File: src/rtl/bnn_pkg.sv
// bnn_pkg: types and constants shared by the BNN sequencer and datapath blocks.
// Datapath blocks import seq_state_t to decode the exported 3-bit state code
// instead of comparing literals.
package bnn_pkg;

    typedef enum logic [2:0] {
        ST_IDLE  = 3'd0,
        ST_LOAD  = 3'd1,
        ST_L1    = 3'd2,
        ST_L2    = 3'd3,
        ST_L3    = 3'd4,
        ST_DONE  = 3'd5,
        ST_ERROR = 3'd6
    } seq_state_t;

    localparam int NUM_CLASSES = 10;
    localparam int CLASS_W     = 4;

    // Layer completion interface: one done strobe per working stage, in
    // the order load, layer one, layer two, flatten.
    localparam int NUM_DONE    = 4;
    localparam int DONE_LOAD   = 0;
    localparam int DONE_L1     = 1;
    localparam int DONE_L2     = 2;
    localparam int DONE_L3     = 3;

    // Stages where the datapath is doing work and the sequencer waits on a done.
    function automatic logic is_working(seq_state_t s);
        return (s == ST_LOAD) || (s == ST_L1) || (s == ST_L2) || (s == ST_L3);
    endfunction

endpackage

File: src/rtl/bnn_stage_watchdog.sv
// bnn_stage_watchdog: dwell counter for one sequencer state.
// Ports:
//   clk, reset  - clock, synchronous active-high reset
//   clear       - state is changing this cycle; restart the count
//   count_en    - current state is a working state
//   timeout     - count has reached WDOG_CYCLES-1 while working
module bnn_stage_watchdog #(
    parameter int WDOG_CYCLES = 4096
) (
    input  logic clk,
    input  logic reset,
    input  logic clear,
    input  logic count_en,
    output logic timeout
);

    localparam int CNT_W = (WDOG_CYCLES > 2) ? $clog2(WDOG_CYCLES) : 1;
    localparam logic [CNT_W-1:0] LIMIT = CNT_W'(WDOG_CYCLES - 1);

    logic [CNT_W-1:0] cnt_q, cnt_d;

    always_comb begin
        cnt_d = cnt_q;
        if (clear)
            cnt_d = '0;
        else if (count_en && cnt_q != LIMIT)
            cnt_d = cnt_q + 1'b1;
    end

    always_ff @(posedge clk) begin
        if (reset)
            cnt_q <= '0;
        else
            cnt_q <= cnt_d;
    end

    // Count starts at 0 on state entry, so the limit is hit in the
    // WDOG_CYCLES-th cycle spent in the state.
    assign timeout = count_en && (cnt_q == LIMIT);

endmodule

File: src/rtl/bnn_layer_sequencer.sv
// bnn_layer_sequencer: top-level inference controller for the MNIST BNN.
// Walks IDLE -> LOAD -> L1 -> L2 -> L3 -> DONE on done handshakes, pulses the
// per-stage start strobes, and latches the class answer.
// Optional per-stage watchdog: define BNN_SEQ_WATCHDOG_EN to add a dwell
// counter that drops a stuck stage into ERROR and sets the sticky error flag.
// Ports:
//   clk, reset          - clock, synchronous active-high reset
//   start, abort        - run request (level), return-to-idle (level)
//   load_done, layer*_done - stage completion strobes
//   class_in            - flatten answer, valid with layer3_done
//   state               - exported state code (seq_state_t)
//   load_en, busy       - state decodes
//   l1/l2/l3_start      - one-cycle pulses on stage entry
//   result, result_valid, error - registered status
module bnn_layer_sequencer
    import bnn_pkg::*;
#(
    parameter int WDOG_CYCLES = 4096
) (
    input  logic               clk,
    input  logic               reset,
    input  logic               start,
    input  logic               abort,
    input  logic               load_done,
    input  logic               layer1_done,
    input  logic               layer2_done,
    input  logic               layer3_done,
    input  logic [CLASS_W-1:0] class_in,
    output logic [2:0]         state,
    output logic               load_en,
    output logic               l1_start,
    output logic               l2_start,
    output logic               l3_start,
    output logic               busy,
    output logic               result_valid,
    output logic [CLASS_W-1:0] result,
    output logic               error
);

    if (WDOG_CYCLES < 2) begin : g_wdog_range_chk
        $error("WDOG_CYCLES must be at least 2");
    end

    seq_state_t         state_q, state_d;
    logic               first_q, first_d;
    logic [CLASS_W-1:0] result_q, result_d;
    logic               result_valid_q, result_valid_d;
    logic [NUM_DONE-1:0] done_vec;
    logic               entering;
    logic               timeout;
    logic               entering_load;

    assign done_vec = {layer3_done, layer2_done, layer1_done, load_done};

    // ---------------- state register ----------------
    always_ff @(posedge clk) begin
        if (reset) begin
            state_q <= ST_IDLE;
            first_q <= 1'b0;
        end else begin
            state_q <= state_d;
            first_q <= first_d;
        end
    end

    // ---------------- next state ----------------
    // Each done is honoured only in its own state; a done always beats a
    // watchdog timeout raised in the same cycle.
    always_comb begin
        state_d = state_q;
        if (abort) begin
            state_d = ST_IDLE;
        end else begin
            case (state_q)
                ST_IDLE:  if (start) state_d = ST_LOAD;
                ST_LOAD:  if (done_vec[DONE_LOAD]) state_d = ST_L1;
                          else if (timeout) state_d = ST_ERROR;
                ST_L1:    if (done_vec[DONE_L1]) state_d = ST_L2;
                          else if (timeout) state_d = ST_ERROR;
                ST_L2:    if (done_vec[DONE_L2]) state_d = ST_L3;
                          else if (timeout) state_d = ST_ERROR;
                ST_L3:    if (done_vec[DONE_L3]) state_d = ST_DONE;
                          else if (timeout) state_d = ST_ERROR;
                ST_DONE:  state_d = ST_IDLE;
                ST_ERROR: if (start) state_d = ST_LOAD;
                default:  state_d = ST_IDLE;   // code 7 recovers
            endcase
        end
    end

    assign entering      = (state_d != state_q);
    assign entering_load = entering && (state_d == ST_LOAD);
    // First-cycle flag lets the start pulses decode from registers only.
    assign first_d       = entering;

    // ---------------- outputs ----------------
    always_comb begin
        state    = state_q;
        load_en  = (state_q == ST_LOAD);
        busy     = is_working(state_q);
        l1_start = (state_q == ST_L1) && first_q;
        l2_start = (state_q == ST_L2) && first_q;
        l3_start = (state_q == ST_L3) && first_q;
    end

    // ---------------- result latch ----------------
    always_comb begin
        result_d       = result_q;
        result_valid_d = result_valid_q;
        if (entering_load) begin
            result_d       = '0;
            result_valid_d = 1'b0;
        end else if (state_q == ST_L3 && state_d == ST_DONE) begin
            result_d       = class_in;
            result_valid_d = 1'b1;
        end
    end

    always_ff @(posedge clk) begin
        if (reset) begin
            result_q       <= '0;
            result_valid_q <= 1'b0;
        end else begin
            result_q       <= result_d;
            result_valid_q <= result_valid_d;
        end
    end

    assign result       = result_q;
    assign result_valid = result_valid_q;

`ifdef BNN_SEQ_WATCHDOG_EN
    logic error_q, error_d;

    bnn_stage_watchdog #(
        .WDOG_CYCLES(WDOG_CYCLES)
    ) u_wdog (
        .clk      (clk),
        .reset    (reset),
        .clear    (entering),
        .count_en (is_working(state_q)),
        .timeout  (timeout)
    );

    // Sticky: abort leaves it alone, only ERROR -> LOAD clears it.
    always_comb begin
        error_d = error_q;
        if (state_d == ST_ERROR && state_q != ST_ERROR)
            error_d = 1'b1;
        else if (state_q == ST_ERROR && state_d == ST_LOAD)
            error_d = 1'b0;
    end

    always_ff @(posedge clk) begin
        if (reset)
            error_q <= 1'b0;
        else
            error_q <= error_d;
    end

    assign error = error_q;
`else
    assign timeout = 1'b0;
    assign error   = 1'b0;
`endif

endmodule

File: config.mk
export PLATFORM = ihp-sg13g2
export DESIGN_NAME = bnn_layer_sequencer
export DESIGN_NICKNAME = d
export VERILOG_FILES = /design/src/rtl/bnn_pkg.sv /design/src/rtl/bnn_stage_watchdog.sv /design/src/rtl/bnn_layer_sequencer.sv
export SDC_FILE = /design/constraint.sdc
export NUM_CORES = 1
export LEC_CHECK = 0
export BUFFER_PORTS_ARGS = -buffer_cell sg13g2_buf_2
export CAP_MARGIN = 40
export CORE_AREA = 22 22 85 88
export DETAILED_ROUTE_END_ITERATION = 16
export DIE_AREA = 0 0 107 110
export PLACE_DENSITY = 0.54
export SYNTH_ARGS = -nofsm -noshare
export SYNTH_HDL_FRONTEND = slang
export SYNTH_SLANG_ARGS = --single-unit
File: constraint.sdc
create_clock -name clk -period 3.42 [get_ports clk]
set_clock_uncertainty 0.05 [all_clocks]
set_input_delay 0.342 -clock clk [delete_from_list [all_inputs] [get_ports clk]]
set_output_delay 0.342 -clock clk [all_outputs]
set_load 0.02 [all_outputs]
==> results of run 1 <==
## metrics by stage
| stage | std cells | utilization |
|---|---|---|
| floorplan | 83 | - |
| global placement | 106 | 0.3318 |
| detailed placement | 106 | 0.3318 |
| CTS | 110 | 0.3399 |
| global route | 110 | 0.3399 |
| finish | 110 | 0.3399 |
## cell type report
type	count	area [µm²]	area share
clock buffer	3	27.22	0.01982
clock inverter	1	5.443	0.003963
inverter	4	21.77	0.01585
multi-input combinational	56	566.1	0.4122
sequential	9	440.9	0.3210
tie	10	72.58	0.05284
timing repair buffer	27	239.5	0.1744
## Yosys cell counts (all sizes together)
master	instances	area (µm²)
a21oi	6	65.32
nor4	1	21.77
buf	4	61.69
a21o	2	25.40
o21ai	7	63.50
and3	3	38.10
xnor2	1	14.52
a221oi	1	14.52
and2	1	9.072
inv	4	21.77
tiehi	1	7.258
mux2	2	38.10
nor2	4	29.03
dfrbpq	9	440.9
or2	3	29.03
nand3	3	27.22
nand4	5	54.43
nand2	10	72.58
tielo	1	7.258
nor2b	1	9.072
nor3	3	27.22
nand2b	3	27.22
## per-layer routing
metal,vias to the layer above,track usage
Metal1,325,-
Metal2,242,0.05923
Metal3,4,0.05637
Metal4,0,0
Metal5,-,0
## worst reg2reg max path: cells and delay by family, from the launching register on
family          cells  stage delay (ns)
compound gates      2             0.37
buf+inv             1             0.16
flops               1             0.24
simple gates        3             0.49
## cells by family (layout without fill, tap and decap cells)
family          Yosys count  after routing  share of synthesized area
compound gates           16             16                     0.1527
mux                       2              2                    0.03448
other cells               2             10                    0.01314
xor+xnor                  1              1                    0.01314
buf+inv                   8             35                    0.07553
simple gates             37             37                     0.3120
flops                     9              9                     0.3990
## worst max path at each step
stage	start	endpoint
global route	state[2]$_SDFF_PP0_	result[1]$_SDFFE_PP0P_
global placement	start	result[0]$_SDFFE_PP0P_
floorplan	state[1]$_SDFF_PP0_	first_q$_SDFF_PP0_
finish	state[2]$_SDFF_PP0_	result[1]$_SDFFE_PP0P_
CTS	state[2]$_SDFF_PP0_	result[1]$_SDFFE_PP0P_
detailed placement	start	result[1]$_SDFFE_PP0P_
## where the power goes
group          internal, mW  switching, mW
clock network        0.0183         0.0213
registers             0.144        0.00117
logic               0.00963         0.0128
## registers in the layout (all words and copies together) (netlist names)
name          flops
result            4
state             3
result_valid      1
first_q           1
==> impl_metrics.py, run 1 <==
metrics = {
    "outcome": {
        "run_status": "complete, no violations",
    },
    "place": {
        "placed_cell_area_mm2": 0.001341,
        "hpwl_um": 2080,
        "globalplace.congestion": 0.5113,
        "io_buffers": 24,
        "pre_cts_ws_ns": 1.965,
    },
    "timing": {
        "fin_crit_ns": 1.441,
        "clock.fmax_mhz": 694.2,
        "drv_slew": 0,
        "hold_viol_final": 0,
        "period_share": 0.4212,
        "hold_slack_ns": 0.2517,
        "relSlewSlack": 0.8503,
        "drv_fanout": 0,
        "setup_violations": 0,
        "tns_ns": 0,
        "worst_slew_pin_slew_ns": 0.3754,
        "fin_ws_ns": 1.979,
        "rsz0062_at_grt": "false",
    },
    "power_and_ir_drop": {
        "peakVddDrop_mv": 1.064,
        "power_uw": 207.0,
        "power.leakage_nw": 168.1,
        "p_per_area_mw_per_mm2": 150.7,
    },
    "clock_network": {
        "cts_tree": "built",
        "cts_buffers": 3,
        "cts_resized": 0,
        "max-clock-path-buffers": 2,
        "hold_buffers": 0,
        "clockRootBuffer": "buf_2",
        "numClockSinks": 9,
        "clk_latency_ns": 0.15,
        "htree_levels": 1,
        "clk_pin_slew_ns": 0.05,
        "postCtsSetupBuffers": 0,
    },
    "setup_path": {
        "r2r_slack_ns": 1.98,
        "path_class": "reg -> reg",
        "startpoint_type": "flop",
        "slowest_stage": "a221oi_1",
        "cp_max_fo": 8,
        "worstPathRequired_ns": 3.40,
        "path_buf_inv": 1,
        "arrival_ns": 1.42,
        "rr_startpoint": "state[2]$_SDFF_PP0_",
        "rr_endpoint": "result[1]$_SDFFE_PP0P_",
        "crit_family": "simple AND/OR/NAND/NOR gates",
        "path_depth": 6,
        "path_cells": "buf_1 > nand2b_1 > or2_1 > a221oi_1 > nand4_1 > o21ai_1",
        "r2r_cells": 6,
        "slowest_delay_ns": 0.30,
        "worstSetupEndpointType": "flop",
    },
    "cells_and_area": {
        "mostFrequentLayoutCell": "buf_2",
        "area_delta_synth_final_pct": 24.30,
        "finalInstanceArea_mm2": 0.001374,
        "drive_gt1_frac": 0.3000,
        "n_fill_cell": 285,
        "nets": 123,
        "mostFrequentLayoutCells": "buf_2 (27), nand2_1 (10), dfrbpq_1 (9), tiehi (9), o21ai_1 (7)",
        "antennaDiodeCount": 0,
    },
    "min_path": {
        "min_path_cells": 2,
        "hold_path_end": "first_q$_SDFF_PP0_",
        "min_from": "reset",
        "hp-class": "in -> reg",
    },
    "global_route": {
        "grt_overflow": 0,
        "grt_pass1_wl_um": 3657,
        "grt_use_total": 0.02893,
        "antenna_found_initial": 0,
        "grt_pass1_vias": 615,
        "grt_max_degree": 9,
    },
    "synthesis": {
        "synth.yosys.seq_area_share": 0.3990,
        "synth_area_mm2": 0.001105,
        "synth.avg_cell_area_um2": 14.73,
        "yosysWarnings": 1,
        "syn_inst": 75,
        "yosys.cell_types.count": 27,
        "yosys_register_bits": 9,
    },
    "routing": {
        "wl_metal4_um": 11,
        "routed-wl-metal3_um": 1366,
        "highest_layer": "Metal4",
        "avgViaCountPerCell": 5.191,
        "drtPass1Iterations": 4,
        "dr_total_vias": 571,
        "wl_metal2_um": 1030,
        "wire_per_inst_um": 21.89,
        "drt.antenna.violating_nets": 0,
        "wirelength_um": 2408,
        "drt_iter0_drc": 28,
        "drc_errors": 0,
    },
    "floorplanning": {
        "num_rows": 17,
        "fp.dieW_um": 107,
        "core_mm2": 0.004041,
        "die_area_mm2": 0.01177,
        "die_y_um": 110,
        "ioPinCount": 26,
        "start_util": 0.2735,
        "tap_cells": 0,
    },
    "run": {
        "maxCapViolCount": 0,
    },
}
No activity file was read; power rests on OpenSTA's default activity.
==> inputs of run 2 (changes only) <==
==> constraint.sdc (replaced) <==
create_clock -name clk -period 1.35 [get_ports clk]
set_clock_uncertainty 0.05 [all_clocks]
set_input_delay 0.135 -clock clk [delete_from_list [all_inputs] [get_ports clk]]
set_output_delay 0.135 -clock clk [all_outputs]
set_load 0.02 [all_outputs]
==> run 2 against run 1 <==
  * First-iteration DRC count fell by 29%
  * Routed wire length rose by 4.3%
  * Fmax rose by 18%
  * Setup slack got worse by 1.9 ns
  * Via count rose by 7.9%
  * Die area did not move
  * Sequential cell count did not move
  * Core utilization rose by 1.2 points
  * Critical path type unchanged
  * Largest power group unchanged
==> impl_metrics.py, run 2 (synthesis results as in run 1) <==
metrics = {
    "timing": {
        "tns_ns": 0,
        "hold_viol_final": 0,
        "worst_slew_pin_slew_ns": 0.2085,
        "drv_fanout": 0,
        "setup_violations": 0,
        "rsz0062_at_grt": "false",
        "period_share": 0.9050,
        "fin_crit_ns": 1.222,
        "clock.fmax_mhz": 818.5,
        "drv_slew": 0,
        "relSlewSlack": 0.9169,
    },
    "floorplanning": {
        "core_mm2": 0.004041,
        "num_rows": 17,
        "die_area_mm2": 0.01177,
        "die_y_um": 110,
        "start_util": 0.2735,
        "ioPinCount": 26,
        "fp.dieW_um": 107,
        "tap_cells": 0,
    },
    "setup_path": {
        "startpoint_type": "flop",
        "arrival_ns": 1.20,
        "path_class": "reg -> reg",
        "worstPathRequired_ns": 1.33,
        "cp_max_fo": 7,
        "worstSetupEndpointType": "flop",
    },
    "global_route": {
        "grt_use_total": 0.03082,
        "antenna_found_initial": 0,
        "grt_pass1_vias": 658,
        "grt_overflow": 0,
        "grt_pass1_wl_um": 3916,
        "grt_max_degree": 9,
    },
    "power_and_ir_drop": {
        "power.leakage_nw": 165.1,
        "p_per_area_mw_per_mm2": 372.7,
        "peakVddDrop_mv": 3.953,
    },
    "clock_network": {
        "cts_buffers": 3,
        "clk_pin_slew_ns": 0.06,
        "clockRootBuffer": "buf_2",
        "max-clock-path-buffers": 2,
        "numClockSinks": 9,
        "cts_tree": "built",
        "clk_latency_ns": 0.16,
        "htree_levels": 1,
    },
    "routing": {
        "wirelength_um": 2511,
        "drc_errors": 0,
        "drt.antenna.violating_nets": 0,
        "wire_per_inst_um": 21.65,
        "avgViaCountPerCell": 5.310,
        "dr_total_vias": 616,
        "drt_iter0_drc": 20,
        "drtPass1Iterations": 2,
    },
    "outcome": {
        "run_status": "complete, no violations",
    },
    "cells_and_area": {
        "drive_gt1_frac": 0.3103,
        "nets": 129,
        "mostFrequentLayoutCells": "buf_2 (29), nand2_1 (10), tiehi (9), dfrbpq_1 (8)",
        "antennaDiodeCount": 0,
        "largest_reg_flops": 4,
        "final_cells": 116,
        "mostFrequentLayoutCell": "buf_2",
        "area_delta_synth_final_pct": 28.74,
    },
    "place": {
        "globalplace.congestion": 0.5008,
        "numPlacedInstances": 112,
        "hpwl_um": 2130,
        "io_buffers": 24,
    },
    "run": {
        "maxCapViolCount": 0,
    },
    "min_path": {
        "hp-class": "in -> reg",
    },
}
[run 2: cell types whose count changed in the layout (fill, tap and decap cells not counted)]
| cell | previous run | this run |
|---|---|---|
| buf_2 | 27 | 29 |
| dfrbpq_1 | 9 | 8 |
| dfrbpq_2 | 0 | 1 |
| buf_1 | 3 | 7 |
[run 2: worst max-delay path, cell delays in order (launching register included)]
cell and delay [ns]:
dfrbpq_1 0.25, buf_1 0.14, nor3_1 0.07, nor4_2 0.23
buf_1 0.18, nand4_1 0.13, o21ai_1 0.06
[run 2: repair_timing]
item	in CTS	in global routing
setup buffers	0	0
setup endpoints to repair	0	4
hold buffers	0	0
resized for setup	0	2
[run 2: final timing paths]
path	startpoint	end	slack, ns	cells past startpoint
worst max-delay path	state[2]$_SDFF_PP0_	result[0]$_SDFFE_PP0P_	0.13	6
worst min-delay path	reset	first_q$_SDFF_PP0_	0.04	2
worst max register to register	state[2]$_SDFF_PP0_	result[0]$_SDFFE_PP0P_	0.13	6
worst min register to register	result[1]$_SDFFE_PP0P_	result[1]$_SDFFE_PP0P_	0.25	2
[run 2: cell type report]
cell class,count,area [µm²]
Clock buffer,3,27.22
Tie cell,10,72.58
Multi-Input combinational cell,56,566.1
Fill cell,293,2618
Timing Repair Buffer,33,286.7
Sequential cell,9,442.7
Inverter,4,21.77
Clock inverter,1,5.443
[run 2: power by group]
| part | switching (mW) | internal, mW | total, mW |
|---|---|---|---|
| sequential | 0.00305 | 0.364 | 0.367 |
| combinational | 0.0336 | 0.0257 | 0.0593 |
| clock | 0.0575 | 0.0463 | 0.104 |
| total | 0.0941 | 0.436 | 0.530 |
[run 2: stage by stage]
step           hold slack (ns)  power (mW)    util  cell area, µm²  setup slack, ns
2_1_floorplan           0.1377      0.4067       -            1163           0.1367
3_3_place_gp            0.2119      0.4306  0.3431            1386           0.1134
3_5_place_dp            0.2137      0.4313  0.3431            1386           0.1042
4_1_cts                0.03963      0.5352  0.3511            1419          0.07196
5_1_grt                0.03890      0.5521  0.3520            1422         0.006379
6_report               0.04314      0.5301  0.3520            1422           0.1282
[run 2: routing by layer]
| metal | part of all wire | wire length (µm) | up-vias | track usage |
|---|---|---|---|---|
| Metal4 | 0.0056 | 14 | 0 | 0 |
| Metal3 | 0.55 | 1374 | 6 | 0.05605 |
| Metal2 | 0.45 | 1123 | 274 | 0.06822 |
| Metal5 | 0 | 0 | - | 0 |
| Metal1 | - | - | 336 | - |
